<file path="src/rtl/instr_push_loader_pkg.sv">
// Shared widths, opcode constants and FSM encoding for the instruction push loader.
package instr_push_loader_pkg;
    localparam int DEF_INSTR_WIDTH      = 32;
    localparam int DEF_INSTR_MEM_AWIDTH = 10;
    localparam int DEF_OPCODE_WIDTH     = 4;
    localparam int DEF_START_THRESH     = 4;
    localparam logic [DEF_OPCODE_WIDTH-1:0] DEF_END_CHAIN_OPCODE = 4'hF;

    typedef enum logic [1:0] {
        IDLE = 2'd0,
        LOAD = 2'd1,
        RUN  = 2'd2,
        DONE = 2'd3
    } loader_state_t;
endpackage

</file>
<file path="src/rtl/loader_ring_ctrl.sv">
// Ring-buffer bookkeeping: pointers, committed count, in-flight write, ready and error flags.
module loader_ring_ctrl #(
    parameter int AW = 10
) (
    input  logic          clk,
    input  logic          reset_npu,
    input  logic          accept,
    input  logic          done,
    input  logic          get_instr,
    input  logic [AW-1:0] get_instr_addr,
    output logic [AW-1:0] wr_ptr,
    output logic [AW-1:0] rd_ptr,
    output logic [AW:0]   count,
    output logic [AW:0]   count_nxt,
    output logic          pending,
    output logic          push_ready,
    output logic          err_underflow,
    output logic          err_order
);
    // 2**AW expressed at occupancy width
    localparam logic [AW+1:0] DEPTH = {1'b0, 1'b1, {AW{1'b0}}};

    logic          dec;
    logic [AW+1:0] occ;

    // Next committed count; a consume of an empty buffer never decrements
    always_comb begin
        dec       = get_instr && (count != '0);
        count_nxt = count;
        if (pending && !dec)
            count_nxt = count + 1'b1;
        else if (!pending && dec)
            count_nxt = count - 1'b1;
        occ        = {1'b0, count} + {{(AW+1){1'b0}}, pending};
        push_ready = (occ < DEPTH) && !done;
    end

    // Pointer, count, in-flight and sticky error registers
    always_ff @(posedge clk) begin
        if (reset_npu) begin
            wr_ptr        <= '0;
            rd_ptr        <= '0;
            count         <= '0;
            pending       <= 1'b0;
            err_underflow <= 1'b0;
            err_order     <= 1'b0;
        end else begin
            pending <= accept;
            count   <= count_nxt;
            if (accept)
                wr_ptr <= wr_ptr + 1'b1;
            if (get_instr) begin
                rd_ptr <= rd_ptr + 1'b1;
                if (count == '0)
                    err_underflow <= 1'b1;
                if (get_instr_addr != rd_ptr)
                    err_order <= 1'b1;
            end
        end
    end
endmodule

</file>
<file path="src/rtl/instr_push_loader.sv">
// Host-side writer for NPU instruction memory port B with start/done sequencing.
module instr_push_loader
    import instr_push_loader_pkg::*;
#(
    parameter int INSTR_WIDTH      = DEF_INSTR_WIDTH,
    parameter int INSTR_MEM_AWIDTH = DEF_INSTR_MEM_AWIDTH,
    parameter int OPCODE_WIDTH     = DEF_OPCODE_WIDTH,
    parameter logic [OPCODE_WIDTH-1:0] END_CHAIN_OPCODE = DEF_END_CHAIN_OPCODE,
    parameter int START_THRESH     = DEF_START_THRESH
) (
    input  logic                        clk,
    input  logic                        reset_npu,
    input  logic                        push_valid,
    input  logic [INSTR_WIDTH-1:0]      push_instruction,
    output logic                        push_ready,
    output logic                        push_instr_enable,
    output logic [INSTR_MEM_AWIDTH-1:0] push_instr_addr,
    output logic [INSTR_WIDTH-1:0]      push_instr_data,
    input  logic                        get_instr,
    input  logic [INSTR_MEM_AWIDTH-1:0] get_instr_addr,
    output logic                        instr_avail,
    output logic [INSTR_MEM_AWIDTH:0]   instr_count,
    output logic                        npu_start,
    output logic                        prog_done,
    output logic                        err_underflow,
    output logic                        err_order
);
    localparam int AW = INSTR_MEM_AWIDTH;
    localparam logic [AW:0] THRESH = (AW+1)'(START_THRESH);

    loader_state_t state, state_nxt;
    logic          accept, is_end, end_commit, end_consume;
    logic          end_pending;
    logic [AW-1:0] end_addr, wr_ptr, rd_ptr;
    logic [AW:0]   count_nxt;

    assign accept = push_valid && push_ready;
    assign is_end = push_instruction[INSTR_WIDTH-1 -: OPCODE_WIDTH] == END_CHAIN_OPCODE;

    loader_ring_ctrl #(.AW(AW)) u_ring (
        .clk            (clk),
        .reset_npu      (reset_npu),
        .accept         (accept),
        .done           (state == DONE),
        .get_instr      (get_instr),
        .get_instr_addr (get_instr_addr),
        .wr_ptr         (wr_ptr),
        .rd_ptr         (rd_ptr),
        .count          (instr_count),
        .count_nxt      (count_nxt),
        .pending        (push_instr_enable),
        .push_ready     (push_ready),
        .err_underflow  (err_underflow),
        .err_order      (err_order)
    );

    assign instr_avail = instr_count != '0;
    assign prog_done   = state == DONE;

    // The recorded END_CHAIN entry lands in memory, or is consumed by the NPU
    assign end_commit  = push_instr_enable && end_pending && (push_instr_addr == end_addr);
    assign end_consume = get_instr && end_pending && (get_instr_addr == end_addr);

    // Next-state: start once enough is committed or a short program is complete
    always_comb begin
        state_nxt = state;
        case (state)
            IDLE:    if (accept) state_nxt = LOAD;
            LOAD:    if (count_nxt >= THRESH || end_commit) state_nxt = RUN;
            RUN:     if (end_consume) state_nxt = DONE;
            default: state_nxt = state;
        endcase
    end

    // State register and single-cycle start pulse
    always_ff @(posedge clk) begin
        if (reset_npu) begin
            state     <= IDLE;
            npu_start <= 1'b0;
        end else begin
            state     <= state_nxt;
            npu_start <= (state == LOAD) && (state_nxt == RUN);
        end
    end

    // Port B address/data capture and first-END_CHAIN bookkeeping
    always_ff @(posedge clk) begin
        if (reset_npu) begin
            push_instr_addr <= '0;
            push_instr_data <= '0;
            end_addr        <= '0;
            end_pending     <= 1'b0;
        end else if (accept) begin
            push_instr_addr <= wr_ptr;
            push_instr_data <= push_instruction;
            if (is_end && !end_pending) begin
                end_addr    <= wr_ptr;
                end_pending <= 1'b1;
            end
        end
    end
endmodule

</file>
<file path="config.mk">
export PLATFORM = ihp-sg13g2
export DESIGN_NAME = instr_push_loader
export DESIGN_NICKNAME = d
export VERILOG_FILES = /design/src/rtl/instr_push_loader_pkg.sv /design/src/rtl/loader_ring_ctrl.sv /design/src/rtl/instr_push_loader.sv
export SDC_FILE = /design/constraint.sdc
export NUM_CORES = 1
export LEC_CHECK = 0
export BUFFER_PORTS_ARGS = -buffer_cell sg13g2_buf_2
export CAP_MARGIN = 10
export CORE_UTILIZATION = 60
export DETAILED_ROUTE_END_ITERATION = 12
export PLACE_DENSITY_LB_ADDON = 0.15
export SLEW_MARGIN = 20
export SYNTH_ARGS = -nofsm -noshare
export SYNTH_HDL_FRONTEND = slang
export SYNTH_SLANG_ARGS = --single-unit
</file>
<file path="constraint.sdc">
create_clock -name clk -period 2.6 [get_ports clk]
set_clock_uncertainty 0.15 [all_clocks]
set_input_delay 0.26 -clock clk [delete_from_list [all_inputs] [get_ports clk]]
set_output_delay 0.26 -clock clk [all_outputs]
set_load 0.02 [all_outputs]
</file>
== Word level (Yosys, flattened, before mapping) ==
Cells that the tools add are included.

* Flip-flop bits (word level): 90
* Input bits: 46
* Output and inout bits: 60

* $lt $le $gt $ge: 2
* Add/sub/neg operators: 5
* Reductions and logical operators: 22
* Muxes and demuxes: 6
* Equal/unequal tests: 8

{| class="wikitable"
|+ Operators by type and width
! operator !! count
|-
| 2-to-1 mux 11 bit || 2
|-
| adder 10 x 1 -> 10 bit, second input constant || 2
|-
| == test 10 bit || 2
|-
| adder 11 x 1 -> 12 bit || 1
|-
| less-than comparator 12 x 11 -> 1 bit, second input constant || 1
|-
| adder 11 x 1 -> 11 bit, second input constant || 1
|-
| greater-or-equal comparator 11 x 3 -> 1 bit, second input constant || 1
|-
| logical AND 1 bit || 11
|-
| logical NOT 11 bit || 1
|-
| nonzero test 11 bit || 1
|-
| subtractor 11 x 1 -> 11 bit, second input constant || 1
|-
| != test 10 bit || 1
|-
| == test 2 bit, second input constant || 3
|-
| 2-to-1 mux 2 bit || 3
|-
| case mux 2 bit (3 select lines) || 1
|-
| AND reduction 2 bit || 3
|-
| == test 4 bit, second input constant || 1
|-
| logical NOT 1 bit || 4
|-
| == test 2 x 1 -> 1 bit, second input constant || 1
|-
| logical NOT 2 bit || 1
|-
| logical OR 1 bit || 1
|}

== Longest topological paths before layout ==
Gate-level depths: netlist of run 1.

* Depth after elaboration: 11
* Mapped depth: 11

== Modules after synthesis ==
From an unflattened synthesis of run 1, not the netlist that was laid out.

* Cell total of the unflattened synthesis: 496
* Area total of the unflattened synthesis: 8309.8 sq um

{| class="wikitable"
|+ By module, submodules not included
! module !! instances !! sequential area each (sq um) !! cells an instance !! area an instance (sq um)
|-
| instr_push_loader || 1 || 2743.4 || 287 || 4773.7
|-
| loader_ring_ctrl || 1 || 1665.6 || 209 || 3536.2
|}

== Worst setup path before layout of run 1 ==
No wires, ideal clock.

* Kind: register -> register
* From: register u_ring.count[6]
* To: register state[1]
* Path buffers: 2
* Period minus slack after synthesis: 1.690 ns
* Stages on the path, launching flop included: 12
* Path slack: 0.910 ns
* Setup time: 0.122 ns
* Arrival: 1.418 ns
* Path through: dfrbpq_1 buf_8 nor4_2 and2_1 buf_4 and3_2 inv_4 a21oi_2 o21ai_1 a221oi_1 and3_1 o21ai_1

* Word-level cells in the longest chain between the ends: 9
* Elaborated cells on any way between the ends: 18
* Those cells by class: add/sub (3); order compare (2); mux (5); reduce/logical (8)

{| class="wikitable"
|+ Ends and longest elaborated chain
! item !! RTL line !! source
|-
| start: declaration || loader_ring_ctrl.sv:13 || <nowiki>output logic [AW:0] count,</nowiki>
|-
| start signal: assignment || loader_ring_ctrl.sv:49 || <nowiki>count <= count_nxt;</nowiki>
|-
| nonzero test 11 bit * || -- ||
|-
| net instr_avail || instr_push_loader.sv:21 || <nowiki>output logic instr_avail,</nowiki>
|-
| logical AND 1 bit * || loader_ring_ctrl.sv:28 || <nowiki>dec = get_instr && (count != '0);</nowiki>
|-
| logical AND 1 bit or logical NOT 1 bit (tied branches) || loader_ring_ctrl.sv:32, loader_ring_ctrl.sv:30 ||
|-
| 2-to-1 mux 11 bit or logical AND 1 bit (tied branches) || loader_ring_ctrl.sv:32, loader_ring_ctrl.sv:30 ||
|-
| 2-to-1 mux 11 bit * || loader_ring_ctrl.sv:30 || <nowiki>if (pending && !dec)</nowiki>
|-
| greater-or-equal comparator 11 x 3 -> 1 bit * || instr_push_loader.sv:69 || <nowiki>LOAD: if (count_nxt >= THRESH || end_commit) state_nxt = RUN;</nowiki>
|-
| logical OR 1 bit * || instr_push_loader.sv:69 ||
|-
| 2-to-1 mux 2 bit * || instr_push_loader.sv:69 ||
|-
| case mux 2 bit (3 select lines) * || instr_push_loader.sv:67 || <nowiki>case (state)</nowiki>
|-
| end signal: assignment || instr_push_loader.sv:81 || <nowiki>state <= state_nxt;</nowiki>
|-
| end: declaration || instr_push_loader.sv:31 || <nowiki>loader_state_t state, state_nxt;</nowiki>
|}

The timed path passes the listed nets; every way through them passes the cells marked *.
A chain may end at the register's enable or synchronous reset.

== Worst setup path after layout of run 1 ==
* From: register u_ring.count[3]
* To: register push_instr_data[21]

* Word-level cells in the longest chain between the ends: 4

{| class="wikitable"
|+ Ends and longest elaborated chain
! item !! RTL line !! source
|-
| adder 11 x 1 -> 12 bit || loader_ring_ctrl.sv:34 || <nowiki>occ = {1'b0, count} + {{(AW+1){1'b0}}, pending};</nowiki>
|-
| less-than comparator 12 x 11 -> 1 bit || loader_ring_ctrl.sv:35 || <nowiki>push_ready = (occ < DEPTH) && !done;</nowiki>
|-
| logical AND 1 bit || loader_ring_ctrl.sv:35 ||
|-
| logical AND 1 bit || instr_push_loader.sv:37 || <nowiki>assign accept = push_valid && push_ready;</nowiki>
|-
| end signal: assignment || instr_push_loader.sv:95 || <nowiki>push_instr_data <= push_instruction;</nowiki>
|-
| end: declaration || instr_push_loader.sv:18 || <nowiki>output logic [INSTR_WIDTH-1:0] push_instr_data,</nowiki>
|}

No other way between the ends.

==> impl_metrics.py, run 1 <==
metrics = {
    "status": {
        "status": "finished, violations left",
        "violations": "max-fanout violations",
    },
    "placed_design": {
        "portBuffers": 105,
        "gp_congestion": 0.526,
        "placed_cells": 697,
        "dp_slack_ns": 0.730,
        "hpwl_um": 12900,
    },
    "critical_path": {
        "cp-startpoint": "u_ring.count[3]",
        "r2r_setup_slack_ns": 0.69,
        "end_kind": "flip-flop",
        "path_class": "reg2reg",
        "cp.depth": 7,
        "endpoint": "push_instr_data[21]",
        "cpMaxStageDelayCell": "dfrbpq_1",
        "worst_setup_path_start_kind": "flip-flop",
        "critPathMaxFanout": 8,
        "worstPathRequired_ns": 2.64,
        "reg2reg_to": "push_instr_data[21]",
        "crit_buf_inv": 2,
        "slowest_delay_ns": 0.27,
        "r2r-start": "u_ring.count[3]",
        "cpLargestDelayFamily": "simple AND/OR/NAND/NOR gates",
        "worstPathCellList": "and4_1 > nand4_1 > nand2_1 > buf_1 > buf_1 > nand2_1 > a21oi_1",
        "r2r_cells": 7,
        "crit_arrival_ns": 1.95,
    },
    "synth": {
        "ys_ff_latch": 90,
        "synth_cell_types": 34,
        "ys_seq_area_share_pct": 52.5,
        "ys.flop_type": "dfrbpq_1",
        "syn_avg_cell_area_um2": 16.7,
        "yosys_warnings": 1,
        "netlist_instances": 504,
        "netlist_area_um2": 8400,
    },
    "clocking": {
        "root_buffer": "buf_4",
        "cts_buffers": 17,
        "cts_buffer_depth": 2,
        "postCtsSetupBuffers": 0,
        "cts_tree": "built",
        "cts-htree-levels": 4,
        "cts.sinks": 90,
        "cts_resized": 0,
        "cts.clk_slew.worst_paths_ns": 0.04,
        "clk_latency_ns": 0.33,
    },
    "detailed_routing": {
        "wl_um": 17400,
        "vias_per_cell": 5.50,
        "vias": 4148,
        "first_pass_iters": 5,
        "initialDrtViolationCount": 343,
        "final_antenna_net_count": 0,
        "drcViolationCount": 0,
        "wl_per_cell_um": 23.1,
    },
    "global_route": {
        "grt_max_degree": 17,
        "grt_usage_pct": 10.3,
        "grt_pass1_wl_um": 27700,
        "antenna_found_initial": 0,
        "grt_pass1_vias": 4143,
        "grt_overflow": 0,
    },
    "power_and_ir_drop": {
        "seqPwrFrac_pct": 57.5,
        "power_density_nw_per_um2": 338,
        "peakVddDrop_uv": 9520,
        "total_power_w": 0.00369,
        "power_frac_comb_pct": 20.5,
        "clockPowerShare_pct": 22.0,
        "switchingPower_w": 0.000860,
        "swShare_pct": 23.3,
        "leakagePower_nw": 227,
        "p_int_w": 0.00283,
    },
    "finish": {
        "final_cells": 754,
        "fillCellCount": 510,
        "drive_gt1_share_pct": 17.5,
        "syn2layout_area_growth_pct": 29.6,
        "final_core_util_pct": 81.6,
        "final_nets": 796,
        "antenna_cells": 0,
    },
    "worst_hold_path": {
        "hold_depth": 5,
        "hold_path.class": "in2reg",
    },
    "sta": {
        "finalSetupViolations": 0,
        "fin_crit_sh_pct": 73.4,
        "hold_violations": 0,
        "tns_ns": 0,
        "max_freq_ghz": 0.524,
        "drv_fanout": 1,
        "fin_crit_ns": 1.91,
        "rsz0062_at_grt": "no",
        "slew_headroom_pct": 87.8,
        "fin_ws_ns": 0.691,
        "slew_violations": 0,
        "worstMarginPinSlew_ns": 0.306,
    },
    "die": {
        "fp.dieArea_um2": 23500,
        "die_w_um": 153,
        "row_count": 30,
        "io_pins": 106,
        "core-area_um2": 13300,
        "die_h_um": 153,
        "initial_core_util_pct": 63.0,
        "tap_cells": 0,
    },
    "flow_run": {
        "max_cap_viol_count": 0,
    },
}
metrics by stage:
step | cell area [µm²] | hold WS (ns)
after global routing | 10900 | 0.104
final | 10900 | 0.112
after floorplan | 9040 | 0.142
after CTS | 10900 | 0.103
after global placement | 9910 | 0.121
after detailed placement | 9910 | 0.123
kinds of logic (layout without fill, tap and decap cells):
| kind of cell | Yosys count | after routing | share of synthesized area, % |
|---|---|---|---|
| AOI/OAI and AO/OA | 85 | 85 | 9.42 |
| and+or+nand+nor | 221 | 221 | 22.5 |
| other | 1 | 90 | 0.0864 |
| DFF | 90 | 90 | 52.5 |
| xor gates and xnor gates | 60 | 60 | 10.4 |
| buffers and inverters | 45 | 206 | 4.71 |
| muxes | 2 | 2 | 0.432 |
Yosys cell counts, types with 8 or more instances:
cell | n | area, µm²
a21oi_1 | 61 | 553
and2_1 | 10 | 90.7
buf_1 | 23 | 167
dfrbpq_1 | 90 | 4410
inv_1 | 9 | 49.0
nand2_1 | 108 | 784
nand3_1 | 8 | 72.6
nand4_1 | 12 | 131
nor2_1 | 43 | 312
nor4_1 | 9 | 98.0
o21ai_1 | 19 | 172
xnor2_1 | 29 | 421
xor2_1 | 31 | 450
routing by layer:
metal,wire (µm),track usage (%),vias up
Metal1,-,-,2151
Metal3,6510,13.5,147
Metal5,11,0,-
Metal4,911,0.524,2
Metal2,9950,29.0,1848
power groups by stage:
stage	Clock [W]	Combinational [W]	Sequential, W
final	0.000811	0.000754	0.00212
after global placement	0	0.000694	0.00213
after detailed placement	0	0.000711	0.00214
after global routing	0.000887	0.000824	0.00213
after floorplan	0	0.000508	0.00215
after CTS	0.000822	0.000745	0.00212
final cells by class:
type	count	area (µm²)	share of cell area, %
timing repair buffer	173	1750	16.1
clock buffer	17	392	3.60
multi-input combinational	368	3590	32.9
tie	90	653	6.00
inverter	10	59.9	0.550
sequential	90	4410	40.5
clock inverter	6	32.7	0.300
worst min path at each step:
stage                 startpoint               end  slack [ns]
4_1_cts        get_instr_addr[1]          state[0]        0.10
6_report       get_instr_addr[3]          state[0]        0.11
3_3_place_gp    u_ring.err_order  u_ring.err_order        0.12
2_1_floorplan           state[0]          state[1]        0.14
5_1_grt        get_instr_addr[1]          state[0]        0.10
3_5_place_dp    u_ring.err_order  u_ring.err_order        0.12
flip-flops by register name, indices dropped and copies added (netlist names):
register and flops:
u_ring.err_underflow 1, u_ring.count 11, npu_start 1, u_ring.pending 1, u_ring.err_order 1, push_instr_data 32
state 2, end_pending 1, u_ring.wr_ptr 10, end_addr 10, u_ring.rd_ptr 10, push_instr_addr 10
placed cells by master (no fill, tap or decap), drive strengths merged, types with 3 or more instances in the layout:
cell         instances
and3                 3
nor4                13
a21oi               62
dfrbpq              90
nand2b               3
dlygate4sd3         34
and4                 3
nand3b               6
and2                10
xor2                31
nand2              108
nand3                8
xnor2               29
buf                156
nor3                 3
nand4               12
inv                 16
or3                  4
nor2                43
tiehi               90
or2                  3
o21ai               19
tightest hold or removal path, cell delays in order:
cell	delay (ns)
buf_2	0.07
xor2_1	0.08
nor4_1	0.05
a22oi_1	0.06
a21oi_1	0.04
repair_timing:
item,CTS,global route
hold buffers,34,0
hold endpoints to repair,34,0
setup endpoints to repair,0,0
Note: power is estimated with default switching activity, not from simulation.
==> run 2: changes to the inputs <==
--- a/config.mk
+++ b/config.mk
@@ -7,7 +7,7 @@
 export LEC_CHECK = 0
 export BUFFER_PORTS_ARGS = -buffer_cell sg13g2_buf_2
 export CAP_MARGIN = 10
-export CORE_UTILIZATION = 60
+export CORE_UTILIZATION = 50
 export DETAILED_ROUTE_END_ITERATION = 12
 export PLACE_DENSITY_LB_ADDON = 0.15
 export SLEW_MARGIN = 20
==> constraint.sdc (replaced) <==
create_clock -name clk -period 1.7 [get_ports clk]
set_clock_uncertainty 0.15 [all_clocks]
set_input_delay 0.17 -clock clk [delete_from_list [all_inputs] [get_ports clk]]
set_output_delay 0.17 -clock clk [all_outputs]
set_load 0.02 [all_outputs]
==> impl_metrics.py, run 2 (synthesized netlist as in run 1, its figures left out) <==
metrics = {
    "finish": {
        "syn2layout_area_growth_pct": 32.8,
        "final_cells": 783,
        "final_core_util_pct": 69.3,
        "fillCellCount": 799,
        "design_area_um2": 11200,
        "layout_commonest_cell": "buf_2",
        "top_register": "push_instr_data",
        "largest_register_ffs": 32,
        "drive_gt1_share_pct": 19.7,
        "reg_top3": "push_instr_data x32, u_ring.count x11",
        "antenna_cells": 0,
        "layout.cells.most_common_list": "buf_2 (118), nand2_1 (108), tiehi (90)",
        "final_nets": 825,
    },
    "detailed_routing": {
        "first_pass_iters": 4,
        "final_antenna_net_count": 0,
        "wl_um": 17200,
        "wl_per_cell_um": 21.9,
        "initialDrtViolationCount": 286,
        "drcViolationCount": 0,
        "vias": 4108,
        "vias_per_cell": 5.25,
    },
    "critical_path": {
        "r2r_setup_slack_ns": 0.10,
        "path_class": "reg2reg",
        "crit_arrival_ns": 1.66,
        "worst_setup_path_start_kind": "flip-flop",
        "r2r-start": "u_ring.count[0]",
        "critPathMaxFanout": 5,
        "worstPathRequired_ns": 1.76,
        "reg2reg_to": "state[1]",
        "r2r_cells": 7,
        "endpoint": "state[1]",
        "end_kind": "flip-flop",
        "cp-startpoint": "u_ring.count[0]",
    },
    "power_and_ir_drop": {
        "total_power_w": 0.00575,
        "power_density_nw_per_um2": 516,
        "leakagePower_nw": 372,
        "peakVddDrop_uv": 13100,
    },
    "status": {
        "violations": "max-fanout violations",
        "status": "finished, violations left",
    },
    "die": {
        "core-area_um2": 16100,
        "row_count": 33,
        "tap_cells": 0,
        "die_h_um": 165,
        "initial_core_util_pct": 52.1,
        "die_w_um": 165,
        "io_pins": 106,
        "fp.dieArea_um2": 27100,
    },
    "global_route": {
        "grt_max_degree": 17,
        "grt_overflow": 0,
        "grt_pass1_wl_um": 27700,
        "antenna_found_initial": 0,
        "grt_usage_pct": 8.95,
        "grt_pass1_vias": 4271,
    },
    "sta": {
        "finalSetupViolations": 0,
        "drv_fanout": 1,
        "worstMarginPinSlew_ns": 0.267,
        "max_freq_ghz": 0.625,
        "hold_violations": 0,
        "fin_crit_ns": 1.60,
        "slew_headroom_pct": 89.3,
        "slew_violations": 0,
        "rsz0062_at_grt": "yes",
        "fin_crit_sh_pct": 94.1,
        "fin_ws_ns": 0.101,
    },
    "placed_design": {
        "gp_congestion": 0.520,
        "placed_cells": 717,
        "portBuffers": 105,
        "hpwl_um": 13100,
        "dp_slack_ns": 0.0758,
        "postPlaceCellArea_um2": 10100,
    },
    "clocking": {
        "cts-htree-levels": 4,
        "clk_latency_ns": 0.33,
        "root_buffer": "buf_4",
        "cts.clk_slew.worst_paths_ns": 0.04,
        "cts_buffers": 17,
        "cts.sinks": 90,
        "cts_buffer_depth": 2,
        "cts_tree": "built",
    },
    "worst_hold_path": {
        "hold_path.class": "in2reg",
    },
    "flow_run": {
        "max_cap_viol_count": 0,
    },
}
[run 2: cell count changes in the layout (fill, tap and decap cells not counted), sizes merged]
cell | before | now
buf | 156 | 185
[run 2: how the worst min path moves through the flow]
| stage | startpoint | cells after the start | slack [ns] | end |
|---|---|---|---|---|
| 2_1_floorplan | push_instruction[0] | 2 | 0.13 | push_instr_data[0] |
| 3_3_place_gp | u_ring.err_order | 2 | 0.12 | u_ring.err_order |
| 3_5_place_dp | u_ring.err_order | 2 | 0.13 | u_ring.err_order |
| 4_1_cts | get_instr_addr[1] | 5 | 0.02 | state[0] |
| 5_1_grt | get_instr_addr[1] | 5 | 0.03 | state[0] |
| 6_report | get_instr_addr[1] | 5 | 0.03 | state[0] |
[run 2: routing by layer]
| metal | vias to the layer above | GRT usage [%] | wire length [µm] | part of all wire [%] |
|---|---|---|---|---|
| Metal1 | 2207 | - | - | - |
| Metal2 | 1801 | 25.0 | 10000 | 58 |
| Metal3 | 97 | 11.9 | 6520 | 38 |
| Metal4 | 3 | 0.389 | 612 | 3.6 |
| Metal5 | - | 0 | 20 | 0.12 |
[run 2: per-stage QoR]
step                setup TNS [ns]  hold WS (ns)
floorplan                        0         0.126
global placement                 0         0.121
detailed placement               0         0.128
CTS                              0        0.0230
global route               -0.0468        0.0319
finish                           0        0.0269
[run 2: final cells by class]
type / count / area [µm²] / share of cell area (%)
Clock buffer: 17 / 392 / 3.51
Sequential cell: 90 / 4420 / 39.6
Inverter: 10 / 59.9 / 0.537
Timing Repair Buffer: 202 / 2000 / 18.0
Multi-Input combinational cell: 368 / 3590 / 32.2
Tie cell: 90 / 653 / 5.85
Clock inverter: 6 / 32.7 / 0.293
[run 2: critical path, stage by stage (launching register included)]
cell and delay, ns:
dfrbpq_2 0.20, nor4_2 0.22, nand3_1 0.18, nor4_2 0.20
o21ai_1 0.11, a221oi_1 0.19, and3_1 0.17, o21ai_1 0.06
[run 2: what timing repair did]
| item | in CTS | in global routing |
|---|---|---|
| pin swaps | 1 | 11 |
| endpoints found under the hold margin | 36 | 0 |
| hold buffers | 34 | 0 |
| setup buffers | 1 | 8 |
| endpoints found under the setup margin | 1 | 9 |
| gates resized for setup | 0 | 11 |
[run 2: power breakdown]
group	internal [W]	switching [W]
sequential	0.00311	0.000104
combinational	0.000569	0.000714
clock	0.000720	0.000530
==> run 3: changes to the inputs <==
--- a/config.mk
+++ b/config.mk
@@ -6,8 +6,8 @@
 export NUM_CORES = 1
 export LEC_CHECK = 0
 export BUFFER_PORTS_ARGS = -buffer_cell sg13g2_buf_2
-export CAP_MARGIN = 10
-export CORE_UTILIZATION = 50
+export CORE_ASPECT_RATIO = 1.4
+export CORE_UTILIZATION = 55
 export DETAILED_ROUTE_END_ITERATION = 12
 export PLACE_DENSITY_LB_ADDON = 0.15
 export SLEW_MARGIN = 20
==> constraint.sdc (replaced) <==
create_clock -name clk -period 1.5 [get_ports clk]
set_clock_uncertainty 0.15 [all_clocks]
set_input_delay 0.15 -clock clk [delete_from_list [all_inputs] [get_ports clk]]
set_output_delay 0.15 -clock clk [all_outputs]
set_load 0.02 [all_outputs]
==> impl_metrics.py, run 3 (synthesized netlist as in run 1, its figures left out) <==
metrics = {
    "status": {
        "status": "finished, violations left",
        "violations": "max-fanout violations, negative setup slack",
    },
    "critical_path": {
        "end_kind": "flip-flop",
        "crit_arrival_ns": 1.59,
        "worstPathRequired_ns": 1.52,
        "path_class": "reg2reg",
        "worst_setup_path_start_kind": "flip-flop",
        "critPathMaxFanout": 4,
    },
    "die": {
        "io_pins": 106,
        "core-area_um2": 15000,
        "row_count": 38,
        "die_w_um": 139,
        "tap_cells": 0,
        "die_h_um": 181,
        "fp.dieArea_um2": 25300,
        "initial_core_util_pct": 56.1,
    },
    "clocking": {
        "cts.sinks": 90,
        "cts_buffer_depth": 2,
        "cts.clk_slew.worst_paths_ns": 0.03,
        "clk_latency_ns": 0.30,
        "root_buffer": "buf_8",
        "cts-htree-levels": 4,
        "cts_buffers": 17,
        "cts_tree": "built",
    },
    "worst_hold_path": {
        "hold_path.class": "in2reg",
    },
    "detailed_routing": {
        "vias_per_cell": 5.64,
        "wl_per_cell_um": 25.9,
        "initialDrtViolationCount": 354,
        "drcViolationCount": 0,
        "final_antenna_net_count": 0,
        "vias": 4709,
        "first_pass_iters": 4,
        "wl_um": 21600,
    },
    "finish": {
        "syn2layout_area_growth_pct": 49.7,
        "top_register": "push_instr_data",
        "layout_commonest_cell": "buf_2",
        "reg_top3": "push_instr_data x32, u_ring.count x11",
        "final_cells": 835,
        "final_core_util_pct": 84.0,
        "largest_register_ffs": 32,
        "final_nets": 868,
        "antenna_cells": 0,
        "layout.cells.most_common_list": "buf_2 (116), tiehi (90), buf_1 (83)",
        "drive_gt1_share_pct": 28.3,
    },
    "placed_design": {
        "portBuffers": 105,
        "placed_cells": 751,
        "gp_congestion": 0.528,
        "hpwl_um": 14100,
        "dp_slack_ns": -0.112,
    },
    "global_route": {
        "grt_overflow": 0,
        "grt_pass1_wl_um": 30200,
        "grt_usage_pct": 10.6,
        "antenna_found_initial": 0,
        "grt_pass1_vias": 4468,
        "grt_max_degree": 17,
    },
    "sta": {
        "slew_violations": 0,
        "max_freq_ghz": 0.633,
        "fin_crit_sh_pct": 105,
        "rsz0062_at_grt": "yes",
        "fin_crit_ns": 1.58,
        "slew_headroom_pct": 90.8,
        "worstMarginPinSlew_ns": 0.232,
        "finalSetupViolations": 9,
        "drv_fanout": 1,
        "hold_violations": 0,
        "fin_ws_ns": -0.0790,
    },
    "power_and_ir_drop": {
        "peakVddDrop_uv": 7870,
        "leakagePower_nw": 266,
        "power_density_nw_per_um2": 643,
    },
    "flow_run": {
        "max_cap_viol_count": 0,
    },
}
-- run 3: changes by cell type in the layout (fill, tap and decap cells not counted), sizes merged --
cell	change
buf	+53
dlygate4sd3	-1
-- run 3: what timing repair did --
item	CTS	global route
endpoints found under the setup margin	50	67
setup buffers	7	15
hold endpoints to repair	35	0
pin swaps	6	25
resized for setup	10	91
hold buffers	33	0
gates cloned	0	0
-- run 3: final cells by class --
class	count	area (µm²)
Multi-Input combinational cell	368	3840
Sequential cell	90	4430
Timing Repair Buffer	245	2750
Inverter	10	59.9
Clock inverter	6	32.7
Tie cell	90	653
Clock buffer	26	815
Fill cell	503	2390
-- run 3: critical path, cell delays in order (launching register included) --
cell	delay [ns]
dfrbpq_2	0.20
and2_1	0.11
nand4_1	0.10
nand4_1	0.22
nor4_2	0.16
buf_2	0.13
nand4_1	0.15
xor2_1	0.14
nor2_1	0.08
-- run 3: layer usage --
metal	vias to the layer above	GRT usage, %	wire length, µm
Metal3	216	13.4	7610
Metal4	0	0.543	1380
Metal1	2311	-	-
Metal2	2182	30.7	12600
Metal5	-	0	0
-- run 3: report_power, final --
group	internal, W	switching, W	total, W
Clock	0.00168	0.000769	0.00244
Sequential	0.00354	0.000103	0.00364
Combinational	0.000976	0.00103	0.00200
Total	0.00619	0.00190	0.00809
-- run 3: metrics by stage --
stage	hold WS (ns)	total power, W	instance area [µm²]	TNS [ns]
final	0.0497	0.00809	12600	-0.365
after global routing	0.0473	0.00838	12600	-2.54
after CTS	0.0321	0.00776	11900	-0.209
after detailed placement	0.128	0.00520	10500	-0.419
after global placement	0.121	0.00515	10500	-0.0602
after floorplan	0.106	0.00465	9070	-0.183
-- run 3: final timing paths --
path,from,to,slack [ns],depth (start not counted)
max,u_ring.pending,u_ring.wr_ptr[9],-0.08,8
min,get_instr,u_ring.err_order,0.05,4
max reg2reg,u_ring.pending,u_ring.wr_ptr[9],-0.08,8
min reg2reg,u_ring.err_underflow,u_ring.err_underflow,0.13,2
